`src/rtl/conv3x3_stream.sv`:
```
// Streaming 3x3 convolution over a raster pixel stream: two line buffers, a products stage, then an adder-tree stage.
// Optional build macro CONV3X3_RELU_EN clamps negative results to zero in the second stage.
module conv3x3_stream #(
    parameter  int IMG_W  = 16,
    parameter  int IMG_H  = 16,
    parameter  int DATA_W = 8,
    parameter  int COEF_W = 8,
    localparam int ACC_W  = DATA_W + COEF_W + 5
) (
    input  logic                    clk,
    input  logic                    reset,
    input  logic [DATA_W-1:0]       pxl_in,
    input  logic                    pxl_valid,
    input  logic                    sof,
    input  logic [9*COEF_W-1:0]     kernel,
    output logic signed [ACC_W-1:0] pxl_out,
    output logic                    out_valid,
    output logic                    out_last
);
    localparam int PROD_W = DATA_W + COEF_W + 1;
    localparam int CW     = (IMG_W > 1) ? $clog2(IMG_W) : 1;
    localparam int RW     = (IMG_H > 1) ? $clog2(IMG_H) : 1;

    logic [CW-1:0] col_reg, col_next, cur_col, rd_addr;
    logic [RW-1:0] row_reg, row_next, cur_row;

    // sof relocates the current pixel to the frame origin regardless of the counters
    always_comb begin
        cur_col  = sof ? '0 : col_reg;
        cur_row  = sof ? '0 : row_reg;
        col_next = col_reg;
        row_next = row_reg;
        if (pxl_valid) begin
            if (cur_col == CW'(IMG_W - 1)) begin
                col_next = '0;
                row_next = (cur_row == RW'(IMG_H - 1)) ? '0 : cur_row + 1'b1;
            end else begin
                col_next = cur_col + 1'b1;
                row_next = cur_row;
            end
        end
        rd_addr = reset ? '0 : col_next;
    end

    always_ff @(posedge clk) begin
        if (reset) begin
            col_reg <= '0;
            row_reg <= '0;
        end else begin
            col_reg <= col_next;
            row_reg <= row_next;
        end
    end

    // Line buffers are read one column ahead so the registered read data lines up with the
    // next accepted pixel. A sof mid-row mispredicts only data that row 0 never consumes.
    logic [DATA_W-1:0] lb1_mem [IMG_W];
    logic [DATA_W-1:0] lb2_mem [IMG_W];
    logic [DATA_W-1:0] lb1_rd_reg, lb2_rd_reg;

    always_ff @(posedge clk) begin
        lb1_rd_reg <= lb1_mem[rd_addr];
        lb2_rd_reg <= lb2_mem[rd_addr];
        if (pxl_valid && !reset) begin
            lb1_mem[cur_col] <= pxl_in;
            lb2_mem[cur_col] <= lb1_rd_reg;
        end
    end

    logic [9*COEF_W-1:0] kernel_reg;
    logic                kcap_pend_reg;

    always_ff @(posedge clk) begin
        if (reset) begin
            kernel_reg    <= '0;
            kcap_pend_reg <= 1'b1;
        end else if (pxl_valid) begin
            if (sof || kcap_pend_reg) begin
                kernel_reg <= kernel;
            end
            kcap_pend_reg <= 1'b0;
        end
    end

    // Window columns: c0 = col-2, c1 = col-1, new_col = col; index 0 is row-2
    logic [DATA_W-1:0] new_col [3];
    logic [DATA_W-1:0] c0_reg  [3];
    logic [DATA_W-1:0] c1_reg  [3];
    logic [DATA_W-1:0] win     [9];

    assign new_col[0] = lb2_rd_reg;
    assign new_col[1] = lb1_rd_reg;
    assign new_col[2] = pxl_in;

    always_ff @(posedge clk) begin
        if (pxl_valid) begin
            for (int i = 0; i < 3; i++) begin
                c0_reg[i] <= c1_reg[i];
                c1_reg[i] <= new_col[i];
            end
        end
    end

    logic signed [PROD_W-1:0] prod_comb [9];
    logic signed [PROD_W-1:0] prod_reg  [9];

    genvar gi;
    generate
        for (gi = 0; gi < 9; gi++) begin : g_tap
            logic signed [COEF_W-1:0] coef;
            logic signed [PROD_W-1:0] coef_ext;
            logic signed [PROD_W-1:0] pix_ext;

            if (gi % 3 == 0) begin : g_c0
                assign win[gi] = c0_reg[gi/3];
            end else if (gi % 3 == 1) begin : g_c1
                assign win[gi] = c1_reg[gi/3];
            end else begin : g_c2
                assign win[gi] = new_col[gi/3];
            end

            assign coef          = kernel_reg[gi*COEF_W +: COEF_W];
            assign coef_ext      = PROD_W'(coef);
            assign pix_ext       = PROD_W'(win[gi]);
            assign prod_comb[gi] = coef_ext * pix_ext;
        end
    endgenerate

    logic s1_valid_reg, s1_last_reg;

    always_ff @(posedge clk) begin
        if (reset) begin
            s1_valid_reg <= 1'b0;
            s1_last_reg  <= 1'b0;
        end else begin
            s1_valid_reg <= pxl_valid && (cur_row >= RW'(2)) && (cur_col >= CW'(2));
            s1_last_reg  <= pxl_valid && (cur_row == RW'(IMG_H - 1)) && (cur_col == CW'(IMG_W - 1));
        end
    end

    always_ff @(posedge clk) begin
        if (pxl_valid) begin
            for (int i = 0; i < 9; i++) begin
                prod_reg[i] <= prod_comb[i];
            end
        end
    end

    logic signed [ACC_W-1:0] acc_sum, result;

    always_comb begin
        acc_sum = '0;
        for (int i = 0; i < 9; i++) begin
            acc_sum = acc_sum + ACC_W'(prod_reg[i]);
        end
`ifdef CONV3X3_RELU_EN
        result = acc_sum[ACC_W-1] ? '0 : acc_sum;
`else
        result = acc_sum;
`endif
    end

    always_ff @(posedge clk) begin
        if (reset) begin
            out_valid <= 1'b0;
            out_last  <= 1'b0;
            pxl_out   <= '0;
        end else begin
            out_valid <= s1_valid_reg;
            out_last  <= s1_valid_reg && s1_last_reg;
            if (s1_valid_reg) begin
                pxl_out <= result;
            end
        end
    end
endmodule

```
`config.mk`:
```
export PLATFORM = asap7
export DESIGN_NAME = conv3x3_stream
export DESIGN_NICKNAME = d
export VERILOG_FILES = /design/src/rtl/conv3x3_stream.sv
export SDC_FILE = /design/constraint.sdc
export NUM_CORES = 2
export LEC_CHECK = 0
export CELL_PAD_IN_SITES_DETAIL_PLACEMENT = 2
export CELL_PAD_IN_SITES_GLOBAL_PLACEMENT = 2
export CORE_MARGIN = 1
export CORE_UTILIZATION = 35
export CORNER = BC
export CTS_CLUSTER_SIZE = 24
export DETAILED_ROUTE_END_ITERATION = 8
export DONT_BUFFER_PORTS = 1
export PLACE_DENSITY_LB_ADDON = 0.1
export SETUP_SLACK_MARGIN = 15.0
export SYNTH_ARGS = -nofsm -noshare
export SYNTH_HDL_FRONTEND = slang
export SYNTH_SLANG_ARGS = --single-unit
```
`constraint.sdc`:
```
# times in ps, capacitances in fF
create_clock -name clk -period 1020 [get_ports clk]
set_clock_uncertainty 10 [all_clocks]
set_input_delay 204 -clock clk [delete_from_list [all_inputs] [get_ports clk]]
set_output_delay 204 -clock clk [all_outputs]
set_load 1 [all_outputs]
```
`asap7_excerpts/config.mk`:
```
# From asap7/config.mk (excerpt)
# A value set with ?= is a default, which the design's own settings replace.
export DONT_USE_CELLS          = *x1p*_ASAP7* *xp*_ASAP7*
export DONT_USE_CELLS          += SDF* ICG*
export MIN_ROUTING_LAYER       ?= M2
export MIN_CLK_ROUTING_LAYER   ?= M4
export MAX_ROUTING_LAYER       ?= M7
```
`asap7_excerpts/tech.lef`:
```
# From asap7/lef/asap7_tech_1x_201209.lef (excerpt)
LAYER M1
  TYPE ROUTING ;
  DIRECTION VERTICAL ;
  PITCH 0.036 ;
  WIDTH 0.018 ;
END M1
LAYER M2
  TYPE ROUTING ;
  DIRECTION HORIZONTAL ;
  WIDTH 0.018 ;
  PITCH 0.045 0.036 ;
END M2
LAYER M3
  TYPE ROUTING ;
  DIRECTION VERTICAL ;
  PITCH 0.036 ;
  WIDTH 0.018 ;
END M3
LAYER M4
  TYPE ROUTING ;
  DIRECTION HORIZONTAL ;
  PITCH 0.048 ;
  WIDTH 0.024 ;
END M4
LAYER M5
  TYPE ROUTING ;
  DIRECTION VERTICAL ;
  PITCH 0.048 ;
  WIDTH 0.024 ;
END M5
LAYER M6
  TYPE ROUTING ;
  DIRECTION HORIZONTAL ;
  PITCH 0.064 ;
  WIDTH 0.032 ;
END M6
LAYER M7
  TYPE ROUTING ;
  DIRECTION VERTICAL ;
  PITCH 0.064 ;
  WIDTH 0.032 ;
  TYPE ROUTING ;
  DIRECTION VERTICAL ;
END M7
# From asap7/lef/asap7sc7p5t_28_R_1x_220121a.lef (excerpt)
SITE asap7sc7p5t
  CLASS CORE ;
  SIZE 0.054 BY 0.270 ;
END asap7sc7p5t
```
`asap7_excerpts/setRC.tcl`:
```
# From asap7/setRC.tcl (excerpt)
# Resistance in kohm and capacitance in fF, per um of wire. Final timing uses extracted values instead.
set_layer_rc -layer M2 -resistance 4.62311E-02 -capacitance 1.84542E-01
set_layer_rc -layer M3 -resistance 3.63251E-02 -capacitance 1.53955E-01
set_layer_rc -layer M4 -resistance 2.03083E-02 -capacitance 1.89434E-01
set_layer_rc -layer M5 -resistance 1.93005E-02 -capacitance 1.71593E-01
set_layer_rc -layer M6 -resistance 1.18619E-02 -capacitance 1.76146E-01
set_layer_rc -layer M7 -resistance 1.25311E-02 -capacitance 1.47030E-01
set_wire_rc -signal -resistance 3.23151E-02 -capacitance 1.73323E-01
set_wire_rc -clock -resistance 5.13971E-02 -capacitance 1.44549E-01
```
`asap7_excerpts/cells.lib`:
```
/* An excerpt, not the whole library; the values are those that the flow read. It holds, for a
   selection of cell families, the type with the most total area after synthesis. It also covers
   part of the worst setup path after synthesis. Delay tables are given for some arcs of that path,
   cut to the rows and columns near its slews and loads. Of an arc's conditions, only those that set
   its delay on the path are kept. All files have the units and conditions of the first. Other
   cells, attributes and tables are omitted. */
/* asap7/lib/NLDM/asap7sc7p5t_AO_RVT_FF_nldm_211120.lib.gz */
library (asap7sc7p5t_AO_RVT_FF_nldm_211120) {
  delay_model : table_lookup;
  capacitive_load_unit (1,ff);
  leakage_power_unit : "1pW";
  time_unit : "1ps";
  voltage_unit : "1V";
  nom_temperature : 0;
  nom_voltage : 0.77;
  operating_conditions (PVT_0P77V_0C) {
    process : 1;
    temperature : 0;
    voltage : 0.77;
  }
  lu_table_template (delay_template_7x7_x1) {
    variable_1 : input_net_transition;
    variable_2 : total_output_net_capacitance;
  }
  cell (AO21x1_ASAP7_75t_R) {
    area : 0.08748;
    pin (Y) {
      direction : output;
      function : "(A1 * A2) + (B)";
      timing () {
        related_pin : "A2";
        timing_sense : positive_unate;
        timing_type : combinational;
        cell_rise (delay_template_7x7_x1) {
          index_1 ("5, 10, 20");
          index_2 ("0.72, 1.44");
          values ( \
            "12.3905, 14.6609", \
            "13.773, 16.0403", \
            "15.9433, 18.2661" \
          );
        }
      }
    }
    pin (A1) {
      direction : input;
      capacitance : 0.620008;
      rise_capacitance : 0.620008;
      fall_capacitance : 0.611597;
    }
    pin (A2) {
      direction : input;
      capacitance : 0.634173;
      rise_capacitance : 0.634173;
      fall_capacitance : 0.634001;
    }
    pin (B) {
      direction : input;
      capacitance : 0.634463;
      rise_capacitance : 0.626818;
      fall_capacitance : 0.634463;
    }
  }
}
/* asap7/lib/NLDM/asap7sc7p5t_INVBUF_RVT_FF_nldm_220122.lib.gz */
library (asap7sc7p5t_INVBUF_RVT_FF_nldm_211120) {
  lu_table_template (delay_template_7x7_x1) {
    variable_1 : input_net_transition;
    variable_2 : total_output_net_capacitance;
  }
  cell (BUFx2_ASAP7_75t_R) {
    area : 0.0729;
    pin (Y) {
      direction : output;
      function : "A";
      timing () {
        related_pin : "A";
        timing_sense : positive_unate;
        timing_type : combinational;
        cell_rise (delay_template_7x7_x1) {
          index_1 ("5, 10, 20, 40");
          index_2 ("1.44, 2.88, 5.76, 11.52");
          values ( \
            "12.833, 15.1458, 19.2469, 27.0069", \
            "14.375, 16.6819, 20.7855, 28.5441", \
            "17.1077, 19.4002, 23.4934, 31.2509", \
            "20.8177, 23.184, 27.2907, 35.1222" \
          );
        }
      }
    }
    pin (A) {
      direction : input;
      capacitance : 0.577042;
      rise_capacitance : 0.577042;
      fall_capacitance : 0.576706;
    }
  }
  cell (INVx1_ASAP7_75t_R) {
    area : 0.04374;
    leakage_power () {
      value : 32.6162;
    }
    pin (Y) {
      direction : output;
      function : "!A";
    }
    pin (A) {
      direction : input;
      capacitance : 0.683716;
      rise_capacitance : 0.683678;
      fall_capacitance : 0.683716;
    }
  }
}
/* asap7/lib/NLDM/asap7sc7p5t_OA_RVT_FF_nldm_211120.lib.gz */
library (asap7sc7p5t_OA_RVT_FF_nldm_211120) {
  lu_table_template (delay_template_7x7_x1) {
    variable_1 : input_net_transition;
    variable_2 : total_output_net_capacitance;
  }
  cell (OAI22x1_ASAP7_75t_R) {
    area : 0.1458;
    pin (Y) {
      direction : output;
      function : "(!A1 * !A2) + (!B1 * !B2)";
      timing () {
        related_pin : "B1";
        timing_sense : negative_unate;
        timing_type : combinational;
        when : "(A1 * A2 * !B2)";
        cell_rise (delay_template_7x7_x1) {
          index_1 ("5, 10");
          index_2 ("0.72, 1.44");
          values ( \
            "9.0792, 10.9483", \
            "10.254, 12.1332" \
          );
        }
      }
    }
    pin (A1) {
      direction : input;
      capacitance : 1.19764;
      rise_capacitance : 1.18129;
      fall_capacitance : 1.19764;
    }
    pin (A2) {
      direction : input;
      capacitance : 1.33519;
      rise_capacitance : 1.33519;
      fall_capacitance : 1.33423;
    }
    pin (B1) {
      direction : input;
      capacitance : 1.10439;
      rise_capacitance : 1.10301;
      fall_capacitance : 1.10439;
    }
    pin (B2) {
      direction : input;
      capacitance : 1.24926;
      rise_capacitance : 1.24926;
      fall_capacitance : 1.23281;
    }
  }
}
/* asap7/lib/NLDM/asap7sc7p5t_SIMPLE_RVT_FF_nldm_211120.lib.gz */
library (asap7sc7p5t_SIMPLE_RVT_FF_nldm_250407) {
  lu_table_template (delay_template_7x7) {
    variable_1 : input_net_transition;
    variable_2 : total_output_net_capacitance;
  }
  cell (AND4x1_ASAP7_75t_R) {
    area : 0.10206;
    pin (Y) {
      direction : output;
      function : "(A * B * C * D)";
      timing () {
        related_pin : "B";
        timing_sense : positive_unate;
        timing_type : combinational;
        cell_rise (delay_template_7x7) {
          index_1 ("20, 40");
          index_2 ("0.72, 1.44, 2.88, 5.76");
          values ( \
            "23.2168, 26.0965, 30.9288, 39.3194", \
            "26.3191, 29.2817, 34.2178, 42.7747" \
          );
        }
      }
    }
    pin (A) {
      direction : input;
      capacitance : 0.65759;
      rise_capacitance : 0.656388;
      fall_capacitance : 0.65759;
    }
    pin (B) {
      direction : input;
      capacitance : 0.613859;
      rise_capacitance : 0.613859;
      fall_capacitance : 0.603316;
    }
    pin (C) {
      direction : input;
      capacitance : 0.612111;
      rise_capacitance : 0.612111;
      fall_capacitance : 0.600632;
    }
    pin (D) {
      direction : input;
      capacitance : 0.630056;
      rise_capacitance : 0.630056;
      fall_capacitance : 0.617848;
    }
  }
  cell (FAx1_ASAP7_75t_R) {
    area : 0.20412;
    cell_leakage_power : 145.43;
    leakage_power () {
      value : 145.43;
    }
    pin (CON) {
      direction : output;
      function : "(!A * !B) + (!A * !CI) + (!B * !CI)";
    }
    pin (SN) {
      direction : output;
      function : "(A * B * !CI) + (A * !B * CI) + (!A * B * CI) + (!A * !B * !CI)";
      timing () {
        related_pin : "B";
        timing_sense : non_unate;
        timing_type : combinational;
        cell_fall (delay_template_7x7) {
          index_1 ("10, 20");
          index_2 ("1.44, 2.88, 5.76");
          values ( \
            "36.5802, 54.5155, 89.7752", \
            "39.5261, 57.5141, 92.8292" \
          );
        }
      }
    }
    pin (A) {
      direction : input;
      capacitance : 2.04328;
      rise_capacitance : 2.04328;
      fall_capacitance : 2.0414;
    }
    pin (B) {
      direction : input;
      capacitance : 2.24198;
      rise_capacitance : 2.23871;
      fall_capacitance : 2.24198;
    }
    pin (CI) {
      direction : input;
      capacitance : 1.65129;
      rise_capacitance : 1.64904;
      fall_capacitance : 1.65129;
    }
  }
  cell (NOR2x1_ASAP7_75t_R) {
    area : 0.08748;
    cell_leakage_power : 45.8729;
    leakage_power () {
      value : 45.8729;
    }
    pin (Y) {
      direction : output;
      function : "(!A * !B)";
    }
    pin (A) {
      direction : input;
      capacitance : 1.08944;
      rise_capacitance : 1.05275;
      fall_capacitance : 1.08944;
    }
    pin (B) {
      direction : input;
      capacitance : 1.10419;
      rise_capacitance : 1.10419;
      fall_capacitance : 1.10223;
    }
  }
  cell (OR3x1_ASAP7_75t_R) {
    area : 0.08748;
    pin (Y) {
      direction : output;
      function : "(A) + (B) + (C)";
      timing () {
        related_pin : "B";
        timing_sense : positive_unate;
        timing_type : combinational;
        cell_fall (delay_template_7x7) {
          index_1 ("20, 40");
          index_2 ("0.72, 1.44, 2.88");
          values ( \
            "22.4748, 25.0305, 29.2927", \
            "25.9875, 28.6273, 33.0291" \
          );
        }
      }
    }
    pin (A) {
      direction : input;
      capacitance : 0.653695;
      rise_capacitance : 0.653695;
      fall_capacitance : 0.652467;
    }
    pin (B) {
      direction : input;
      capacitance : 0.613187;
      rise_capacitance : 0.60146;
      fall_capacitance : 0.613187;
    }
    pin (C) {
      direction : input;
      capacitance : 0.646268;
      rise_capacitance : 0.633163;
      fall_capacitance : 0.646268;
    }
  }
  cell (XNOR2x2_ASAP7_75t_R) {
    area : 0.16038;
    cell_leakage_power : 154.365;
    leakage_power () {
      value : 154.365;
    }
    pin (Y) {
      direction : output;
      function : "(A * B) + (!A * !B)";
    }
    pin (A) {
      direction : input;
      capacitance : 1.08224;
      rise_capacitance : 1.07583;
      fall_capacitance : 1.08224;
    }
    pin (B) {
      direction : input;
      capacitance : 1.01434;
      rise_capacitance : 1.01434;
      fall_capacitance : 0.918217;
    }
  }
  cell (XOR2x2_ASAP7_75t_R) {
    area : 0.16038;
    pin (Y) {
      direction : output;
      function : "(A * !B) + (!A * B)";
      timing () {
        related_pin : "A";
        timing_sense : non_unate;
        timing_type : combinational;
        cell_rise (delay_template_7x7) {
          index_1 ("10, 20, 40");
          index_2 ("1.44, 2.88, 5.76");
          values ( \
            "24.9618, 27.5928, 32.0635", \
            "27.5547, 30.1879, 34.6614", \
            "31.3886, 34.001, 38.463" \
          );
        }
      }
    }
    pin (A) {
      direction : input;
      capacitance : 0.995826;
      rise_capacitance : 0.918719;
      fall_capacitance : 0.995826;
    }
    pin (B) {
      direction : input;
      capacitance : 1.08174;
      rise_capacitance : 1.08174;
      fall_capacitance : 1.0752;
    }
  }
}
/* asap7/lib/NLDM/asap7sc7p5t_SEQ_RVT_FF_nldm_220123.lib */
library (asap7sc7p5t_SEQ_RVT_FF_nldm_220123) {
  cell (DFFHQNx1_ASAP7_75t_R) {
    area : 0.2916;
    leakage_power () {
      value : 150.698;
    }
    pin (QN) {
      direction : output;
      function : "IQN";
    }
    pin (CLK) {
      direction : input;
      capacitance : 0.52201;
      rise_capacitance : 0.517449;
      fall_capacitance : 0.52201;
    }
    pin (D) {
      direction : input;
      capacitance : 0.62135;
      rise_capacitance : 0.62135;
      fall_capacitance : 0.619256;
    }
    ff (IQN,IQNN) {
      clocked_on : "CLK";
      next_state : "!D";
    }
  }
}
```
; Word level (Yosys, flattened, before mapping)
; Memories as Yosys holds them, arrays and structs flattened. A register that Yosys moved wholly into a read port is not among the register bits.
; Index checks and enable logic that the tools add are counted.
; W data, S select, Z words.
[word_totals]
regBits = 106
mem_bits_rw = 457
memories = 5
[classes]
add_sub_neg = 10
n_mul = 9
order_cmp = 2
n_eq_ne = 2
mux = 11
n_reduce_logical = 9
[mem_list]
columns = name, depth, width, read_ports, rd_ports_with_merged_regs, wr, line_no
row1 = prod_reg, 9, 17, 9, 0, 9, 105  ; logic signed [PROD_W-1:0] prod_reg [9];
row2 = lb1_mem, 16, 8, 1, 1, 1, 57  ; logic [DATA_W-1:0] lb1_mem [IMG_W];
row3 = lb2_mem, 16, 8, 1, 1, 1, 58  ; logic [DATA_W-1:0] lb2_mem [IMG_W];
row4 = c0_reg, 3, 8, 3, 0, 3, 87  ; logic [DATA_W-1:0] c0_reg [3];
row5 = c1_reg, 3, 8, 3, 0, 3, 88  ; logic [DATA_W-1:0] c1_reg [3];
[op_table]
columns = op, count
row1 = $mul A8 B9 Y17, 9
row2 = $add A21 B17 Y21, 4
row3 = $mux W4, 7
row4 = $add A20 B17 Y21, 1
row5 = $add A19 B17 Y20, 1
row6 = $add A18 B17 Y19, 1
row7 = $add A17 B17 Y18, 1
row8 = $add A4 B1 Y4 const B, 2
row9 = $eq A4 B4 Y1 const B, 2
row10 = $ge A4 B2 Y1 const B, 2
row11 = $logic_and A1 B1 Y1, 6
row12 = $mux W1, 4
row13 = $reduce_and A2 Y1, 1
row14 = $logic_not A1 Y1, 1
row15 = $logic_or A1 B1 Y1, 1

; Logic depth before layout (Yosys ltp)
; An unclocked memory read counts as a cell.
[depth]
ltp_word = 9
ltp_mapped = 22
mapped_depth_nobuf = 21

; Worst setup path before layout
; No wires, ideal clock.
[synth_path]
path_type = input-to-reg
start = input pxl_in[1]
end = memory prod_reg[0][149] in the netlist's numbering
arrival_ps = 664.5
path_slack_ps = 330.3
cell_stages = 20
path_buffers = 2
cell_sequence = BUFx2 BUFx2 AND4x1 FAx1 XOR2x2 FAx1 OR3x1 INVx1 FAx1 INVx1 FAx1 MAJx2 MAJx2 MAJx2 MAJx2 OA21x2 OA21x2 OAI22x1 XNOR2x2 AO21x1
[synth_rtl]
columns = item, line_no
row1 = start: declaration, 12  ; input logic [DATA_W-1:0] pxl_in,
row2 = end: declaration, 105

; Worst setup path after layout
[layout_path]
start = input pxl_valid
end = register kernel_reg[63]
[layout_via]
elab_chain_cells = 1
[layout_rtl]
columns = item, line_no
row1 = start: declaration, 13  ; input logic pxl_valid,
row2 = $reduce_and A2 Y1 (no source line), n/a
row3 = end signal: assignment, 79  ; kernel_reg <= kernel;
row4 = end: declaration, 70  ; logic [9*COEF_W-1:0] kernel_reg;
; Every way passes these cells.
; A chain may end at the register's enable or synchronous reset.

; Use of the excerpt's cells after synthesis
[synth_cell_usage]
columns = cell_type, count, total_area_um2
row1 = DFFHQNx1, 572, 166.795
row2 = FAx1, 443, 90.425
row3 = NOR2x1, 622, 54.413
row4 = XNOR2x2, 309, 49.557
row5 = INVx1, 798, 34.905
row6 = AO21x1, 305, 26.681
row7 = BUFx2, 336, 24.494
row8 = XOR2x2, 96, 15.396
row9 = OR3x1, 129, 11.285
row10 = OAI22x1, 12, 1.750
row11 = AND4x1, 7, 0.714
row12 = types not in the excerpt (30), 1680, 170.717
row13 = total, 5309, 647.133

; Worst setup path after synthesis, arc by arc
; No wires, ideal clock.
[synth_launch]
path_type = input-to-reg
input_arrival_ps = 204.0
[synth_arcs]
columns = cell_type, arc, edge_in_out, in_slew_ps, load_cap_fF, arc_delay_ps, out_arrival_ps
row1 = BUFx2, A->Y, rise->rise, 0.0, 5.37, 17.2, 221.2
row2 = BUFx2, A->Y, rise->rise, 18.8, 6.22, 23.8, 244.9
row3 = AND4x1, B->Y, rise->rise, 21.5, 2.24, 29.0, 274.0
row4 = FAx1, B->SN, rise->fall, 19.9, 2.09, 47.5, 321.5
row5 = XOR2x2, A->Y, fall->rise, 36.7, 2.04, 31.8, 353.4
row6 = FAx1, A->SN, rise->fall, 11.4, 1.99, 44.5, 397.9
row7 = OR3x1, B->Y, fall->fall, 35.5, 1.28, 27.3, 425.2
row8 = INVx1, A->Y, fall->rise, 12.0, 1.65, 9.9, 435.1
row9 = FAx1, CI->CON, rise->fall, 13.0, 1.93, 18.4, 453.5
row10 = INVx1, A->Y, fall->rise, 28.9, 2.04, 15.4, 469.0
row11 = FAx1, A->CON, rise->fall, 19.2, 2.25, 20.6, 489.5
row12 = MAJx2, B->Y, fall->fall, 32.0, 1.08, 27.4, 516.9
row13 = MAJx2, C->Y, fall->fall, 8.8, 2.16, 21.8, 538.7
row14 = MAJx2, C->Y, fall->fall, 11.9, 1.08, 20.7, 559.4
row15 = MAJx2, C->Y, fall->fall, 8.8, 3.56, 24.0, 583.4
row16 = OA21x2, A1->Y, fall->fall, 15.1, 0.65, 17.8, 601.2
row17 = OA21x2, A2->Y, fall->fall, 6.2, 1.10, 16.7, 617.9
row18 = OAI22x1, B1->Y, fall->rise, 7.9, 1.08, 10.7, 628.6
row19 = XNOR2x2, A->Y, rise->rise, 24.8, 0.63, 23.3, 651.9
row20 = AO21x1, A2->Y, rise->rise, 6.8, 0.62, 12.6, 664.5
[synth_path_end]
arrival_ps = 664.5
t_required_ps = 994.8
path_slack_ps = 330.3

==> flow_metrics.env <==
export IMPL_run_status="finished with violations"
export IMPL_path_max_fanout=151
export IMPL_critical_path_class="in2reg"
export IMPL_clkTransAtPathRegs_ps=17
export IMPL_vias=40100
export IMPL_ys_seq_area_share_pct=25.8
export IMPL_synthCells=5309
export IMPL_finalMaxSlewViolations=45
export IMPL_cts_resized=0
export IMPL_vias_per_cell=7.37
export IMPL_yosysMostFrequentCell="INVx1"
export IMPL_synthesis_nets=5836
export IMPL_worst_r2r_setup_slack_ps=387
export IMPL_drtAntennaViolNets=0
export IMPL_hp_class="reg2reg"
export IMPL_crit_required_ps=1069
export IMPL_drc_errors=0
export IMPL_clk_latency_ps=74
export IMPL_finalCriticalPeriod_ps=733
export IMPL_die_h_um=45.0
export IMPL_critPathMostFrequentCell="BUFx24"
export IMPL_setup_viol=0
export IMPL_fin_util_pct=35.8
export IMPL_cts_root_buf="BUFx16f"
export IMPL_syn2layout_area_growth_pct=1.44
export IMPL_rows=158
export IMPL_cts_made_buffers=36
export IMPL_ys_types=41
export IMPL_largest_reg_flops=146
export IMPL_cp_num_buf_inv=4
export IMPL_dr_pass1_iters=4
export IMPL_ys_top_cells_by_area="DFFHQNx1, FAx1, NOR2x1, XNOR2x2, INVx1"
export IMPL_cts_hold_fix_buffers=0
export IMPL_drtIter0Drc=666
export IMPL_io_pin_count=107
export IMPL_yosysWarningCount=4
export IMPL_start_kind="input port"
export IMPL_cpPeakStageDelay_ps=115
export IMPL_io_buffers=0
export IMPL_end_kind="flip-flop"
export IMPL_ys_ff_latch=572
export IMPL_dp_cells=5379
export IMPL_fmaxAchievable_mhz=1360
export IMPL_grt_pass1_vias=39600
export IMPL_tightest_slew_ps=349
export IMPL_final_fill_count=10600
export IMPL_slew_headroom_pct=-9.18
export IMPL_dieWidth_um=45.0
export IMPL_fin_nets=5549
export IMPL_insertedDiodeCount=0
export IMPL_path_cells="BUFx24, BUFx24, INVx3, AO21x2, BUFx3, OA211x2"
export IMPL_syn_area_um2=647
export IMPL_final_cells=5443
export IMPL_synth_top_area_cell="DFFHQNx1"
export IMPL_finalCritPeriodShare_pct=71.8
export IMPL_syn_area_per_cell_um2=0.122
export IMPL_start_util_pct=35.3
export IMPL_grt_max_degree=152
export IMPL_drv_cap=0
export IMPL_dp_hpwl_mm=11.7
export IMPL_finalHoldViolCount=0
export IMPL_htreeDepth=2
export IMPL_finalSetupTns_ps=0
export IMPL_clock_sinks=572
export IMPL_drt_total_wl_mm=15.8
export IMPL_grt_pass1_wl_mm=23.7
export IMPL_synth_top_cell_area_share_pct=25.8
export IMPL_rsz0062_at_grt="no"
export IMPL_synthArstFlopShare_pct=0
export IMPL_whs_ps=25.3
export IMPL_overflow=0
export IMPL_fp_coreArea_mm2=0.00183
export IMPL_gp_congestion=0.569
export IMPL_tritoncts="done"
export IMPL_arrival_ps=782
export IMPL_cts_buffer_depth=3
export IMPL_grt_usage_pct=9.42
export IMPL_path_delay_family="buffers and inverters"
export IMPL_wl_per_cell_um=2.91
export IMPL_synth_commonest_cells="INVx1, NOR2x1, DFFHQNx1"
export IMPL_cts_setup_buffers=0
export IMPL_drive_above_1_share_pct=30.8
export IMPL_die_area_mm2=0.00202
export IMPL_crit_slowest_cell="INVx3"
export IMPL_violations="slew limit"
export IMPL_ys_flop_type="DFFHQNx1"
## through the flow
stage / instance area (um2) / worst slack [ps]
5_1_grt: 656 / 298
4_1_cts: 656 / 384
3_3_place_gp: 636 / 328
2_1_floorplan: 647 / 330
3_5_place_dp: 636 / 311
6_report: 656 / 287
## logic make-up after synthesis
group           after synthesis  share of synthesized area (%)
compound gates              926                           15.3
xor+xnor                    405                           10.0
fa+ha+maj                   569                           16.5
buf+inv                    1143                           9.33
flops                       572                           25.8
simple gates               1694                           23.0
## per-layer routing
layer  GRT usage, %  routed length (um)  part of all wire (%)
M5             1.18                 250                   1.6
M2             23.3                7070                    45
M7                0                   0                     0
M3             19.6                7870                    50
M4             1.48                 654                   4.1
M6                0                   0                     0
## path summary, 6_finish.rpt
kind / from / endpoint / cells past startpoint
max: pxl_valid / kernel_reg[63]$_SDFFE_PP0P_ / 6
max reg2reg: lb1_rd_reg[0]$_DFF_P_ / prod_reg[0][99]$_DFFE_PP_ / 17
min reg2reg: prod_reg[0][89]$_DFFE_PP_ / prod_reg[0][89]$_DFFE_PP_ / 1
min: prod_reg[0][89]$_DFFE_PP_ / prod_reg[0][89]$_DFFE_PP_ / 1
## area by class of cell
class / instances / area, um2 / share of cell area (%)
repair buffers: 19 / 2.71 / 0.413
multi-input cells: 3594 / 420 / 64.0
flip-flops and latches: 572 / 167 / 25.4
inverters: 799 / 35.0 / 5.33
clock buffers: 53 / 18.5 / 2.82
clock inverters: 10 / 1.91 / 0.291
well taps: 396 / 11.5 / 1.76
## cells in the final DEF, fill, tap and decap left out, types with 8 or more instances in the layout
master    netlist  routed
NOR2x1        622     622
AND3x1         43      43
OAI22x1        12      12
DFFHQNx1      572     572
OA211x2       200     200
OR4x1          31      31
BUFx3           4      14
FAx1          443     443
OA22x2         12      12
OR3x1         129     129
XOR2x2         96      96
BUFx24          0      36
OR2x2         171     171
AOI21x1       129     129
INVx1         798     795
OA21x2        186     186
AND2x2        356     356
XNOR2x2       309     309
AO21x1        305     304
MAJx2         126     126
NAND2x1       325     325
OAI21x1        49      49
AO221x1         8       8
Power is left out: the tool's default activity adds up to more than one toggle a clock period on the data nets, which glitch-free logic cannot reach.
